**src/rtl/instr_stream_encoder_pkg.sv**
```systemverilog
// Shared RV32I opcode constants, request kinds, immediate limits and FSM states
// for the instruction-stream encoder.
package instr_stream_encoder_pkg;

  typedef enum logic [2:0] {
    KIND_LW     = 3'd0,
    KIND_SW     = 3'd1,
    KIND_RTYPE  = 3'd2,
    KIND_BRANCH = 3'd3,
    KIND_ITYPE  = 3'd4,
    KIND_JALR   = 3'd5,
    KIND_JAL    = 3'd6,
    KIND_LUI    = 3'd7
  } req_kind_e;

  typedef enum logic [1:0] {
    ST_IDLE  = 2'd0,
    ST_LOAD  = 2'd1,
    ST_DONE  = 2'd2,
    ST_ERROR = 2'd3
  } state_e;

  localparam logic [6:0] OP_LW   = 7'b0000011;
  localparam logic [6:0] OP_SW   = 7'b0100011;
  localparam logic [6:0] OP_R    = 7'b0110011;
  localparam logic [6:0] OP_BR   = 7'b1100011;
  localparam logic [6:0] OP_I    = 7'b0010011;
  localparam logic [6:0] OP_JALR = 7'b1100111;
  localparam logic [6:0] OP_JAL  = 7'b1101111;
  localparam logic [6:0] OP_LUI  = 7'b0110111;

  localparam int IMM_I_MIN = -2048;
  localparam int IMM_I_MAX = 2047;
  localparam int IMM_B_MIN = -4096;
  localparam int IMM_B_MAX = 4094;
  localparam int IMM_J_MIN = -1048576;
  localparam int IMM_J_MAX = 1048574;

  function automatic logic imm_in_range(input logic signed [31:0] v, input int lo, input int hi);
    return (v >= lo) && (v <= hi);
  endfunction

  // The core only decodes beq, bne, blt and bge.
  function automatic logic branch_f3_ok(input logic [2:0] f3);
    return (f3 == 3'b000) || (f3 == 3'b001) || (f3 == 3'b100) || (f3 == 3'b101);
  endfunction

endpackage

```
**src/rtl/instr_stream_encoder_if.sv**
```systemverilog
// Request channel of the instruction-stream encoder: one abstract instruction
// per valid/ready handshake.
interface instr_stream_encoder_if;
  import instr_stream_encoder_pkg::*;

  logic        req_valid;
  logic        req_ready;
  req_kind_e   req_kind;
  logic [4:0]  req_rd;
  logic [4:0]  req_rs1;
  logic [4:0]  req_rs2;
  logic [2:0]  req_funct3;
  logic        req_funct7b5;
  logic [31:0] req_imm;
  logic        req_last;

  modport master (
    output req_valid, req_kind, req_rd, req_rs1, req_rs2,
    output req_funct3, req_funct7b5, req_imm, req_last,
    input  req_ready
  );

  modport slave (
    input  req_valid, req_kind, req_rd, req_rs1, req_rs2,
    input  req_funct3, req_funct7b5, req_imm, req_last,
    output req_ready
  );

endinterface

```
**src/rtl/instr_stream_encoder_fmt_enc.sv**
```systemverilog
// Combinational RV32I formatter: turns one abstract request into its 32-bit
// instruction word and flags requests whose fields cannot be encoded.
module instr_fmt_enc
  import instr_stream_encoder_pkg::*;
(
  input  req_kind_e   kind,
  input  logic [4:0]  rd,
  input  logic [4:0]  rs1,
  input  logic [4:0]  rs2,
  input  logic [2:0]  funct3,
  input  logic        funct7b5,
  input  logic [31:0] imm,
  output logic [31:0] word,
  output logic        legal
);

  // Per-kind field packing and legality check
  always_comb begin
    word  = 32'd0;
    legal = 1'b0;
    case (kind)
      KIND_LW: begin
        word  = {imm[11:0], rs1, 3'b010, rd, OP_LW};
        legal = imm_in_range(imm, IMM_I_MIN, IMM_I_MAX);
      end
      KIND_SW: begin
        word  = {imm[11:5], rs2, rs1, 3'b010, imm[4:0], OP_SW};
        legal = imm_in_range(imm, IMM_I_MIN, IMM_I_MAX);
      end
      KIND_RTYPE: begin
        word  = {1'b0, funct7b5, 5'b00000, rs2, rs1, funct3, rd, OP_R};
        legal = 1'b1;
      end
      KIND_BRANCH: begin
        word  = {imm[12], imm[10:5], rs2, rs1, funct3, imm[4:1], imm[11], OP_BR};
        legal = imm_in_range(imm, IMM_B_MIN, IMM_B_MAX) && (imm[0] == 1'b0) && branch_f3_ok(funct3);
      end
      KIND_ITYPE: begin
        // Right shifts carry the arithmetic/logical selector in imm[10].
        if (funct3 == 3'b101) begin
          word = {1'b0, funct7b5, 5'b00000, imm[4:0], rs1, funct3, rd, OP_I};
        end else begin
          word = {imm[11:0], rs1, funct3, rd, OP_I};
        end
        legal = imm_in_range(imm, IMM_I_MIN, IMM_I_MAX);
      end
      KIND_JALR: begin
        word  = {imm[11:0], rs1, 3'b000, rd, OP_JALR};
        legal = imm_in_range(imm, IMM_I_MIN, IMM_I_MAX);
      end
      KIND_JAL: begin
        word  = {imm[20], imm[10:1], imm[11], imm[19:12], rd, OP_JAL};
        legal = imm_in_range(imm, IMM_J_MIN, IMM_J_MAX) && (imm[0] == 1'b0);
      end
      KIND_LUI: begin
        word  = {imm[31:12], rd, OP_LUI};
        legal = (imm[11:0] == 12'd0);
      end
      default: begin
        word  = 32'd0;
        legal = 1'b0;
      end
    endcase
  end

endmodule

```
**src/rtl/instr_stream_encoder.sv**
```systemverilog
// Loads an encoded RV32I program into IMEM: one request in, one registered
// word-aligned write out, with session DONE/ERROR bookkeeping.
module instr_stream_encoder
  import instr_stream_encoder_pkg::*;
#(
  parameter int MAX_WORDS = 256,
  parameter int COUNT_W   = 9
) (
  input  logic                   clk,
  input  logic                   reset,
  input  logic                   start,
  input  logic [31:0]            base_addr,
  instr_stream_encoder_if.slave  req,
  output logic                   imem_we,
  output logic [31:0]            imem_addr,
  output logic [31:0]            imem_wdata,
  output logic                   busy,
  output logic                   done,
  output logic                   err,
  output logic [COUNT_W-1:0]     count
);

  localparam logic [COUNT_W-1:0] COUNT_MAX = COUNT_W'(MAX_WORDS);

  state_e             state_r, state_s;
  logic [31:0]        next_addr_r, next_addr_s;
  logic [COUNT_W-1:0] count_r, count_s;
  logic               we_r, we_s;
  logic [31:0]        addr_r, addr_s;
  logic [31:0]        wdata_r, wdata_s;
  logic               busy_r, busy_s;
  logic               done_r, done_s;
  logic               err_r, err_s;
  logic               ready_r, ready_s;
  logic [31:0]        word_s;
  logic               legal_s;

  instr_fmt_enc u_fmt_enc (
    .kind     (req.req_kind),
    .rd       (req.req_rd),
    .rs1      (req.req_rs1),
    .rs2      (req.req_rs2),
    .funct3   (req.req_funct3),
    .funct7b5 (req.req_funct7b5),
    .imm      (req.req_imm),
    .word     (word_s),
    .legal    (legal_s)
  );

  // Next-state and next-output computation for the load session
  always_comb begin
    state_s     = state_r;
    next_addr_s = next_addr_r;
    count_s     = count_r;
    we_s        = 1'b0;
    addr_s      = addr_r;
    wdata_s     = wdata_r;
    done_s      = done_r;
    err_s       = err_r;
    case (state_r)
      ST_LOAD: begin
        if (req.req_valid && ready_r) begin
          if (legal_s) begin
            we_s        = 1'b1;
            addr_s      = next_addr_r;
            wdata_s     = word_s;
            next_addr_s = next_addr_r + 32'd4;
            count_s     = count_r + COUNT_W'(1);
            // A last request that also fills the session still ends cleanly.
            if (req.req_last) begin
              state_s = ST_DONE;
              done_s  = 1'b1;
            end else if ((count_r + COUNT_W'(1)) == COUNT_MAX) begin
              state_s = ST_ERROR;
              err_s   = 1'b1;
            end else begin
              state_s = ST_LOAD;
            end
          end else begin
            state_s = ST_ERROR;
            err_s   = 1'b1;
          end
        end else begin
          state_s = ST_LOAD;
        end
      end
      ST_IDLE, ST_DONE, ST_ERROR: begin
        if (start) begin
          state_s     = ST_LOAD;
          done_s      = 1'b0;
          err_s       = 1'b0;
          count_s     = '0;
          next_addr_s = base_addr & 32'hFFFF_FFFC;
        end else begin
          state_s = state_r;
        end
      end
      default: begin
        state_s = ST_IDLE;
      end
    endcase
    busy_s  = (state_s == ST_LOAD);
    ready_s = (state_s == ST_LOAD) && (count_s != COUNT_MAX);
  end

  // State, address/counter and output registers
  always_ff @(posedge clk) begin
    if (reset) begin
      state_r     <= ST_IDLE;
      next_addr_r <= 32'd0;
      count_r     <= '0;
      we_r        <= 1'b0;
      addr_r      <= 32'd0;
      wdata_r     <= 32'd0;
      busy_r      <= 1'b0;
      done_r      <= 1'b0;
      err_r       <= 1'b0;
      ready_r     <= 1'b0;
    end else begin
      state_r     <= state_s;
      next_addr_r <= next_addr_s;
      count_r     <= count_s;
      we_r        <= we_s;
      addr_r      <= addr_s;
      wdata_r     <= wdata_s;
      busy_r      <= busy_s;
      done_r      <= done_s;
      err_r       <= err_s;
      ready_r     <= ready_s;
    end
  end

  assign req.req_ready = ready_r;
  assign imem_we       = we_r;
  assign imem_addr     = addr_r;
  assign imem_wdata    = wdata_r;
  assign busy          = busy_r;
  assign done          = done_r;
  assign err           = err_r;
  assign count         = count_r;

endmodule
```
**src/flat_wrapper.sv**
```systemverilog
// flat-port wrapper written by rule: the top's interface ports become plain ports
module instr_stream_encoder_flat import instr_stream_encoder_pkg::*;
#(
  parameter int MAX_WORDS = 256,
  parameter int COUNT_W   = 9
)
  (clk, reset, start, base_addr, imem_we, imem_addr, imem_wdata, busy, done, err, count, req_req_valid, req_req_kind, req_req_rd, req_req_rs1, req_req_rs2, req_req_funct3, req_req_funct7b5, req_req_imm, req_req_last, req_req_ready);
  instr_stream_encoder_if req_i ();
  input  logic clk;
  input  logic reset;
  input  logic start;
  input  logic [31:0] base_addr;
  output logic imem_we;
  output logic [31:0] imem_addr;
  output logic [31:0] imem_wdata;
  output logic busy;
  output logic done;
  output logic err;
  output logic [COUNT_W-1:0] count;
  input wire logic [$bits(req_i.req_valid)-1:0] req_req_valid;
  input wire logic [$bits(req_i.req_kind)-1:0] req_req_kind;
  input wire logic [$bits(req_i.req_rd)-1:0] req_req_rd;
  input wire logic [$bits(req_i.req_rs1)-1:0] req_req_rs1;
  input wire logic [$bits(req_i.req_rs2)-1:0] req_req_rs2;
  input wire logic [$bits(req_i.req_funct3)-1:0] req_req_funct3;
  input wire logic [$bits(req_i.req_funct7b5)-1:0] req_req_funct7b5;
  input wire logic [$bits(req_i.req_imm)-1:0] req_req_imm;
  input wire logic [$bits(req_i.req_last)-1:0] req_req_last;
  output wire logic [$bits(req_i.req_ready)-1:0] req_req_ready;
  assign req_i.req_valid = req_req_valid;
  assign req_i.req_kind = req_req_kind;
  assign req_i.req_rd = req_req_rd;
  assign req_i.req_rs1 = req_req_rs1;
  assign req_i.req_rs2 = req_req_rs2;
  assign req_i.req_funct3 = req_req_funct3;
  assign req_i.req_funct7b5 = req_req_funct7b5;
  assign req_i.req_imm = req_req_imm;
  assign req_i.req_last = req_req_last;
  assign req_req_ready = req_i.req_ready;
  instr_stream_encoder #(.MAX_WORDS(MAX_WORDS), .COUNT_W(COUNT_W)) u_core (.clk(clk), .reset(reset), .start(start), .base_addr(base_addr), .req(req_i), .imem_we(imem_we), .imem_addr(imem_addr), .imem_wdata(imem_wdata), .busy(busy), .done(done), .err(err), .count(count));
endmodule
```
**config.mk**
```make
export PLATFORM = asap7
export DESIGN_NAME = instr_stream_encoder_flat
export DESIGN_NICKNAME = d
export VERILOG_FILES = /design/src/rtl/instr_stream_encoder_pkg.sv /design/src/rtl/instr_stream_encoder_if.sv /design/src/rtl/instr_stream_encoder_fmt_enc.sv /design/src/rtl/instr_stream_encoder.sv /design/src/flat_wrapper.sv
export SDC_FILE = /design/constraint.sdc
export NUM_CORES = 1
export LEC_CHECK = 0
export ABC_AREA = 0
export BUFFER_PORTS_ARGS = -buffer_cell BUFx2_ASAP7_75t_R
export CORE_MARGIN = 1
export CORE_UTILIZATION = 60
export CORNER = WC
export CTS_CLUSTER_DIAMETER = 5
export DETAILED_ROUTE_END_ITERATION = 10
export GPL_TIMING_DRIVEN = 0
export PLACE_DENSITY_LB_ADDON = 0.05
export SYNTH_ARGS = -nofsm -noshare
export SYNTH_HDL_FRONTEND = slang
export SYNTH_HIERARCHICAL = 1
export SYNTH_MINIMUM_KEEP_SIZE = 0
export SYNTH_SLANG_ARGS = --single-unit
```
**constraint.sdc**
```tcl
# times in ps, capacitances in fF
create_clock -name clk -period 2010 [get_ports clk]
set_input_delay 201 -clock clk [delete_from_list [all_inputs] [get_ports clk]]
set_output_delay 201 -clock clk [all_outputs]
set_load 2 [all_outputs]
```
==> reports/metrics.yaml, run 1 <==
layout:
  antennaDiodeCount: 0
  area_delta_synth_final_pct: 17.60
  final_net_count: 1085
  layout-drive-gt1-share_pct: 48.20
critical_path:
  cp_top_family: "simple AND/OR/NAND/NOR gates"
  cp_cell_sequence: "BUFx2, OR4x1, OR5x1, OR3x1, AOI211x1, OR4x1, INVx1, OR5x1, AND2x2, BUFx2, BUFx2, NAND2x1, AO32x1, AND2x2"
  cp.required_ps: 2085
  path_class: "in -> reg"
  crit_arrival_ps: 881
  crit_slowest_cell: "OR5x1"
  end_kind: "flop"
  cp_max_fo: 10
  crit_buf_inv: 4
  cp_common_cell: "BUFx2"
  startpoint_type: "input pin"
  cpPeakStageDelay_ps: 97
detailed_routing:
  drt_wl_total_um: 2255
  vias: 7944
  ant_nets: 0
  wl_per_cell_um: 2.069
  dr.pass1.iters: 4
  via_per_inst: 7.288
  dr.first_iter.drc_count: 173
  route.detailed.drc: 0
pwr:
  p_int_uw: 73.62
  power.total_uw: 102.2
  power_density_nw_per_um2: 923.2
  seqPwrFrac_pct: 52.6
  pwr-share-clk_pct: 28.1
  switching_share_pct: 26.45
  leakage_nw: 1530
  p_sw_uw: 27.03
  max-vdd-ir-drop_mv: 0.3849
  combPwrFrac_pct: 19.3
logic_synthesis:
  yosysWarnings: 34
  synth_area_per_cell_sq_um: 0.1152
  synth_cell_type_count: 37
  synth_xor_area_share_pct: 0.1704
  synth_area_leaders: "DFFHQNx1 (33%), BUFx2 (9.1%), OA211x2 (9.0%), INVx1 (5.5%), NAND2x1 (4.8%)"
  syn-cell-area_sq_um: 94.11
  synthFlopType: "DFFHQNx1"
  synth_top_area_cell: "DFFHQNx1"
  synth_top_area_share_pct: 33.46
  ys_async_sr_fraction_pct: 0
  synth_seq_area_share_pct: 33.46
  yosys_register_bits: 108
  synth_common_cells: "INVx1 (119), BUFx2 (118), DFFHQNx1 (108), OA211x2 (73), NAND2x1 (52)"
  yosysMostFrequentCell: "INVx1"
  synth-simple-area-share_pct: 24.40
  syn_inst: 817
  synth_fa_ha_area_share_pct: 0
  synth_comb_area_leader: "compound AO/OA/AOI/OAI gates"
  synth_compound_area_share_pct: 26.18
clock_network:
  clock-root-buffer: "BUFx4"
  cts.clk_slew.worst_paths_ps: 46
  clockBufferDepth: 2
  cts_tree: "built"
  numClockSinks: 108
  h-tree-depth: 3
  cts_post_setup_buffers_inserted: 0
  clk_latency_ps: 98
  cts-resized-gates: 0
  postCtsHoldBufs: 0
  numCtsBuffers: 9
worst_hold_path:
  hold_path.class: "reg -> reg"
timing:
  fin_skew_ps: 7.736
  setup-tns-final_ps: 0
  period_share_pct: 40.15
  hold_slack_ps: 95.00
  setup_viol: 0
  slew_viol_final: 0
  fin_crit_ps: 806.9
  max_slew.worst_pin.slew_ps: 98.13
  maxSlewHeadroom_pct: 69.34
  finalHoldViolCount: 0
  max_clock_freq_mhz: 1239
  rsz0062_at_grt: "false"
placement:
  portBuffers: 164
  gp_congestion: 0.6418
  dp_hpwl_um: 1772
grt:
  grt_usage_pct: 12.96
  grt_pass1_vias: 7332
  grt.overflow.total: 0
  grt_pass1_wl_um: 3507
  grt_max_degree: 17
floorplanning:
  core_sq_um: 154.9
  die_h_um: 14.52
  die_area_sq_um: 210.9
  die_w_um: 14.52
  num_rows: 46
  start_util_pct: 60.75
  ioPinCount: 169
run:
  maxCapViolCount: 0
outcome:
  status: "completed"
## per-layer routing
layer	GRT usage [%]	wire (um)
M2	31.46	846
M3	23.85	997
M7	0	0
M6	0	3
M5	4.307	111
M4	3.869	295
## cell type report
class | instances | area (sq um)
Multi-Input combinational cell | 461 | 47.76
Inverter | 119 | 5.205
Timing Repair Buffer | 164 | 11.96
Sequential cell | 108 | 31.49
Buffer | 127 | 9.564
Clock inverter | 2 | 0.1750
Clock buffer | 13 | 1.662
Tap cell | 92 | 2.683
Fill cell | 961 | 44.25
Tie cell | 4 | 0.1750
## power by group through the flow
stage | Clock, mW | Sequential [mW] | Combinational [mW]
finish | 0.0287 | 0.0538 | 0.0197
global route | 0.0303 | 0.0539 | 0.0206
floorplan | 0 | 0.0557 | 0.0139
CTS | 0.0289 | 0.0537 | 0.0196
global placement | 0 | 0.0559 | 0.0195
detailed placement | 0 | 0.0559 | 0.0196
## registers in the layout (all words and copies together) (netlist names)
register              count
u_core/imem_wdata        32
u_core/imem_addr         30
u_core/next_addr_r       30
u_core/count              9
u_core/state_r            2
u_core/busy               1
u_core/done               1
u_core/err                1
u_core/imem_we            1
u_core/req.req_ready      1
## kinds of logic after synthesis
logic type,count (synthesis)
flip-flops,108
buffers and inverters,246
AO/OA/AOI/OAI,217
other,2
AND/OR/NAND/NOR,243
XOR/XNOR,1
## metrics by stage
stage                     instances  instance area [sq um]  setup slack [ps]  util [%]
after global placement         1075                  108.8              1108     70.25
after detailed placement       1075                  108.8              1105     70.25
final                          1090                  110.7              1203     71.44
after floorplan                 819                  94.20              1214         -
after CTS                      1090                  110.7              1211     71.44
after global routing           1090                  110.7              1191     71.44
## final timing paths
kind,start,to,slack [ps],cells past startpoint
max,req_req_imm[12],u_core/next_addr_r[26]$_SDFFE_PP0P_,1203,14
min,u_core/imem_addr[24]$_SDFFE_PP0P_,u_core/imem_addr[24]$_SDFFE_PP0P_,95,1
max reg2reg,u_core/next_addr_r[5]$_SDFFE_PP0P_,u_core/next_addr_r[20]$_SDFFE_PP0P_,1425,8
min reg2reg,u_core/imem_addr[24]$_SDFFE_PP0P_,u_core/imem_addr[24]$_SDFFE_PP0P_,95,1
## worst register-to-register path, stage delays in order (launching register included)
cell and delay, ps:
DFFHQNx1 113, OR5x2 107, OR5x1 82, BUFx6f 38
OR2x6 45, OR5x1 90, OAI22x1 29, AO32x1 44
BUFx3 26
## layout by cell type (no fill, tap or decap), types with 3 or more instances in the layout
cell type,instances
AND4x1,9
OR4x1,19
AOI211x1,5
AO32x1,13
AND3x1,27
OAI21x1,9
OR3x1,29
BUFx3,6
OA211x2,73
DFFHQNx1,108
BUFx6f,3
OA222x2,4
AO221x1,6
NAND2x1,52
INVx1,119
AOI21x1,13
AND5x1,6
AO22x1,17
OR2x2,37
NOR3x1,4
AO21x1,46
AND2x2,26
OR5x1,12
BUFx4,9
NOR2x1,16
OAI22x1,3
OA21x2,27
BUFx2,283
No activity file was read; power rests on OpenSTA's default activity.
==> inputs of run 2 (changes only) <==
- CORE_UTILIZATION: 60 -> 56
- clock period: 2010 -> 825 ps (I/O delays scaled with it)
==> reports/metrics.yaml, run 2 (synthesis results as in run 1) <==
outcome:
  status: "completed"
clock_network:
  numClockSinks: 108  # unchanged
  clockBufferDepth: 2  # unchanged
  cts-resized-gates: 0  # unchanged
  cts.clk_slew.worst_paths_ps: 44  # -2 ps
  postCtsHoldBufs: 0  # unchanged
  cts_post_setup_buffers_inserted: 0  # unchanged
  clock-root-buffer: "BUFx4"
  clk_latency_ps: 97  # about the same
  cts_tree: "built"
  numCtsBuffers: 9  # unchanged
  h-tree-depth: 3  # unchanged
timing:
  period_share_pct: 81.38
  setup-tns-final_ps: 0  # unchanged
  rsz0062_at_grt: "false"
  fin_skew_ps: 7.408  # -0.3286 ps
  hold_slack_ps: 32.26  # -62.74 ps
  setup_viol: 0  # unchanged
  maxSlewHeadroom_pct: 68.39  # -0.95 points
  fin_crit_ps: 671.4
  max_slew.worst_pin.slew_ps: 101.2  # +3.033 ps
  fin_ws_ps: 153.6  # -1049 ps
  max_clock_freq_mhz: 1489
  slew_viol_final: 0  # unchanged
  finalHoldViolCount: 0  # unchanged
floorplanning:
  die_area_sq_um: 223.9  # +6.1%
  num_rows: 47  # +2.2%
  ioPinCount: 169  # unchanged
  core_sq_um: 163.8  # +5.7%
  die_w_um: 14.96  # +3.0%
  die_h_um: 14.96  # +3.0%
  start_util_pct: 57.46  # -3.3 points
critical_path:
  cp.required_ps: 900  # -1184 ps
  end_kind: "flop"
  startpoint_type: "input pin"
  cp_max_fo: 10  # unchanged
  crit_arrival_ps: 747  # -135 ps
  path_class: "in -> reg"
layout:
  multi_input_area_sq_um: 47.76  # unchanged
  final_common_cell: "BUFx2"
  layout-drive-gt1-share_pct: 48.14  # -0.052 points
  area_delta_synth_final_pct: 17.65  # about the same
  n_fill_cell: 995  # +3.5%
  final_util_pct: 67.60  # -3.8 points
  largest_reg_flops: 32  # unchanged
  regArea_sq_um: 31.49  # unchanged
  final_net_count: 1085  # unchanged
  antennaDiodeCount: 0  # unchanged
  final_cell_mix: "BUFx2 (283), INVx1 (119), DFFHQNx1 (108)"
pwr:
  power_density_nw_per_um2: 2230  # +140%
  leakage_nw: 1531  # about the same
  max-vdd-ir-drop_mv: 1.335  # +250%
placement:
  pre_cts_slack_ps: 54.96  # -1050 ps
  dp_hpwl_um: 1733  # -2.2%
  gp_congestion: 0.6090  # -5.1%
  portBuffers: 164  # unchanged
grt:
  grt_usage_pct: 11.91  # -1.1 points
  grt_max_degree: 17  # unchanged
  grt_pass1_wl_um: 3451  # -1.6%
  grt_pass1_vias: 7108  # -3.1%
  grt.overflow.total: 0  # unchanged
detailed_routing:
  dr_wl_m4_um: 283  # -4.1%
  dr.first_iter.drc_count: 282  # +63%
  wl_m2_um: 901  # +6.5%
  route.detailed.drc: 0  # unchanged
  via_per_inst: 7.186  # -1.4%
  drt_wl_total_um: 2226  # -1.3%
  vias: 7840  # -1.3%
  ant_nets: 0  # unchanged
  wl_per_cell_um: 2.040  # -1.4%
  dr.pass1.iters: 4  # unchanged
  wl_m3_um: 924  # -7.3%
run:
  maxCapViolCount: 0  # unchanged
worst_hold_path:
  hold_path.class: "in -> reg"
-- run 2: changes by cell type in the layout (fill, tap and decap cells not counted) --
cell	previous run	this run
BUFx4f	2	0
INVx5	1	0
INVx6	0	1
BUFx10	0	1
-- run 2: where the power goes --
part	switching, mW	total, mW	leakage, nW	internal [mW]
Clock	0.0390	0.0700	33.1	0.0310
Sequential	0.00391	0.131	279	0.126
Combinational	0.0225	0.0464	1220	0.0226
Total	0.0654	0.247	1530	0.180
-- run 2: area by class of cell --
type | count | area share [%]
Inverter | 119 | 4.701
Timing Repair Buffer | 164 | 10.80
Sequential cell | 108 | 28.44
Clock inverter | 2 | 0.1712
Buffer | 127 | 8.638
Tap cell | 94 | 2.476
Multi-Input combinational cell | 461 | 43.14
Tie cell | 4 | 0.1580
Clock buffer | 12 | 1.475
-- run 2: path summary, 6_finish.rpt --
check	startpoint	end	slack [ps]	cells after the start
worst max-delay path	req_req_imm[12]	u_core/next_addr_r[26]$_SDFFE_PP0P_	154	14
worst min-delay path	req_req_last	u_core/state_r[0]$_SDFF_PP0_	32	3
worst max register to register	u_core/next_addr_r[5]$_SDFFE_PP0P_	u_core/next_addr_r[20]$_SDFFE_PP0P_	236	8
worst min register to register	u_core/imem_addr[24]$_SDFFE_PP0P_	u_core/imem_addr[24]$_SDFFE_PP0P_	89	1
-- run 2: through the flow --
| step | power (mW) | cell area (sq um) | instances |
|---|---|---|---|
| 2_1_floorplan | 0.1677 | 94.20 | 819 |
| 3_5_place_dp | 0.1817 | 108.9 | 1077 |
| 5_1_grt | 0.2533 | 110.7 | 1091 |
| 3_3_place_gp | 0.1816 | 108.9 | 1077 |
| 4_1_cts | 0.2472 | 110.7 | 1091 |
| 6_report | 0.2470 | 110.7 | 1091 |
-- run 2: routing by layer --
metal / up-vias / share of wire [%] / global-route usage (%)
M1: 3096 / - / -
M2: 4021 / 40 / 29.48
M3: 610 / 42 / 20.69
M4: 113 / 13 / 4.403
M5: 0 / 5.2 / 4.181
M6: 0 / 0 / 0
M7: - / 0 / 0
-- run 2: critical path, stage by stage --
cell and delay [ps]:
BUFx2 30, OR4x1 58, OR5x1 82, OR3x1 50, AOI211x1 22, OR4x1 41, INVx1 33, OR5x1 93
AND2x2 44, BUFx2 49, BUFx2 63, NAND2x1 24, AO32x1 41, AND2x2 29
==> inputs of run 3 (changes only) <==
- CORE_UTILIZATION: 56 -> 50
- clock period: 825 -> 551 ps (I/O delays scaled with it)
==> reports/metrics.yaml, run 3 (synthesis results as in run 1) <==
outcome:
  status: "complete, but fails checks"
  violations: "negative setup slack"
layout:
  final_common_cell: "BUFx2"
  final-instance-count-excl-fill: 1115  # +2.2%
  largest_reg_flops: 32  # unchanged
  antennaDiodeCount: 0  # unchanged
  final_net_count: 1101  # +1.5%
  area_delta_synth_final_pct: 22.39
  final_cell_mix: "BUFx2 (252), INVx1 (117), DFFHQNx1 (108)"
  layout-drive-gt1-share_pct: 49.66  # +1.5 points
grt:
  grt_usage_pct: 11.60  # -0.31 points
  grt_pass1_vias: 7327  # +3.1%
  grt.overflow.total: 0  # unchanged
  grt_max_degree: 17  # unchanged
  grt_pass1_wl_um: 3653  # +5.9%
detailed_routing:
  drt_wl_total_um: 2406  # +8.1%
  via_per_inst: 7.239  # +0.73%
  wl_m3_um: 1050  # +14%
  ant_nets: 0  # unchanged
  wl_m2_um: 980  # +8.8%
  route.detailed.drc: 0  # unchanged
  vias: 8071  # +2.9%
  dr.first_iter.drc_count: 195  # -31%
  dr.pass1.iters: 4  # unchanged
  wl_per_cell_um: 2.158  # +5.8%
  dr_wl_m4_um: 267  # -5.7%
critical_path:
  crit_arrival_ps: 640  # -107 ps
  end_kind: "flop"
  rr_startpoint: "u_core/next_addr_r[3]$_SDFFE_PP0P_"
  startpoint_type: "input pin"
  cp.required_ps: 626  # -274 ps
  worst-r2r-setup-slack_ps: 1  # -235 ps
  path_class: "in -> reg"
  cp_max_fo: 8  # -2
  ff2ff_path_depth: 8  # unchanged
  r2r-end: "u_core/next_addr_r[20]$_SDFFE_PP0P_"
timing:
  period_share_pct: 102.5
  fin_crit_ps: 564.7
  fin_skew_ps: 8.139  # +0.7310 ps
  rsz0062_at_grt: "true"
  max_clock_freq_mhz: 1771
  finalHoldViolCount: 0  # unchanged
  slew_viol_final: 0  # unchanged
  max_slew.worst_pin.slew_ps: 98.73  # -2.429 ps
  maxSlewHeadroom_pct: 69.15  # +0.76 points
  fin_ws_ps: -13.67  # -167.3 ps
  setup-tns-final_ps: -52.07  # -52.07 ps
  setup_viol: 8  # +8
worst_hold_path:
  min-delay-start: "req_req_last"
  whs_endpoint: "u_core/state_r[0]$_SDFF_PP0_"
  whs_path_depth: 3  # unchanged
  hold_path.class: "in -> reg"
clock_network:
  cts.clk_slew.worst_paths_ps: 47  # +3 ps
  numCtsBuffers: 9  # unchanged
  cts_tree: "built"
  clk_latency_ps: 99  # +2 ps
  clock-root-buffer: "BUFx4"
  clockBufferDepth: 2  # unchanged
  numClockSinks: 108  # unchanged
  h-tree-depth: 3  # unchanged
run:
  maxCapViolCount: 0  # unchanged
floorplanning:
  ioPinCount: 169  # unchanged
  start_util_pct: 51.03  # -6.4 points
  die_h_um: 15.72  # +5.1%
  num_rows: 50  # +6.4%
  core_sq_um: 184.4  # +13%
  die_area_sq_um: 247.1  # +10%
  die_w_um: 15.72  # +5.1%
placement:
  portBuffers: 164  # unchanged
  dp_hpwl_um: 1815  # +4.7%
  gp_congestion: 0.6189  # +1.6%
  pre_cts_slack_ps: -137.1  # -192.0 ps
  dp_cells: 1083  # +0.56%
pwr:
  leakage_nw: 1649  # +7.7%
  power.total_uw: 372.4  # +51%
  power_density_nw_per_um2: 3233  # +45%
  max-vdd-ir-drop_mv: 1.437  # +7.6%
-- run 3: cell count changes in the layout (fill, tap and decap cells not counted), moves of 4 or more --
| cell | before | now |
|---|---|---|
| BUFx2 | 283 | 252 |
| BUFx3 | 6 | 30 |
| BUFx6f | 3 | 17 |
| BUFx12f | 0 | 7 |
| BUFx4f | 0 | 4 |
-- run 3: area by class of cell --
class | count | area [sq um]
Fill cell | 1141 | 69.26
Tap cell | 100 | 2.916
Timing Repair Buffer | 190 | 15.62
Buffer | 117 | 9.944
Multi-Input combinational cell | 461 | 48.07
Sequential cell | 108 | 31.49
Clock buffer | 14 | 1.545
Tie cell | 4 | 0.1750
Clock inverter | 2 | 0.1895
Inverter | 119 | 5.234
-- run 3: worst max-delay path, stage by stage --
cell,delay (ps)
BUFx3,24
OR4x1,61
OR3x1,58
OR3x1,51
AOI211x1,22
OR4x1,45
INVx2,21
OR5x1,98
AND2x2,48
BUFx6f,36
BUFx12f,32
NAND2x2,14
AO32x1,41
AND2x2,30
-- run 3: per-layer routing --
layer  up-vias  GRT usage, %  share of wire, %
M6           0             0                 0
M7           -             0                 0
M4         109         3.351                11
M3         570         21.41                44
M5           0         3.567               4.4
M2        4262         28.48                41
M1        3130             -                 -
-- run 3: power by group --
| group | total [mW] | internal, mW | switching (mW) |
|---|---|---|---|
| Sequential | 0.195 | 0.189 | 0.00537 |
| Clock | 0.102 | 0.0409 | 0.0606 |
| Combinational | 0.0760 | 0.0390 | 0.0357 |
| Total | 0.372 | 0.269 | 0.102 |
-- run 3: through the flow --
stage	util, %	instance area (sq um)	hold slack (ps)
floorplan	-	95.59	72.12
global placement	59.89	110.5	86.07
detailed placement	59.89	110.5	87.83
CTS	62.01	114.4	1.916
global route	62.45	115.2	1.584
finish	62.45	115.2	5.271
-- run 3: repair_timing --
action                                  4_1_cts  5_1_grt
cloned                                        1        0
endpoints found under the setup margin       54       53
pin swaps                                    16       20
hold endpoints to repair                      0        2
gates resized for setup                      35       17
setup buffers                                17        6
hold buffers                                  0        2
-- run 3: worst max path at each step --
stage | cells after the start | slack [ps] | from | end
after detailed placement | 14 | -137 | req_req_imm[12] | u_core/next_addr_r[4]$_SDFFE_PP0P_
after global placement | 14 | -143 | req_req_imm[0] | u_core/next_addr_r[4]$_SDFFE_PP0P_
after CTS | 14 | -9 | req_req_imm[0] | u_core/next_addr_r[26]$_SDFFE_PP0P_
after global routing | 14 | -16 | req_req_imm[14] | u_core/next_addr_r[26]$_SDFFE_PP0P_
after floorplan | 11 | -58 | req_req_imm[12] | u_core/req.req_ready$_SDFF_PP0_
final | 14 | -14 | req_req_imm[30] | u_core/next_addr_r[26]$_SDFFE_PP0P_
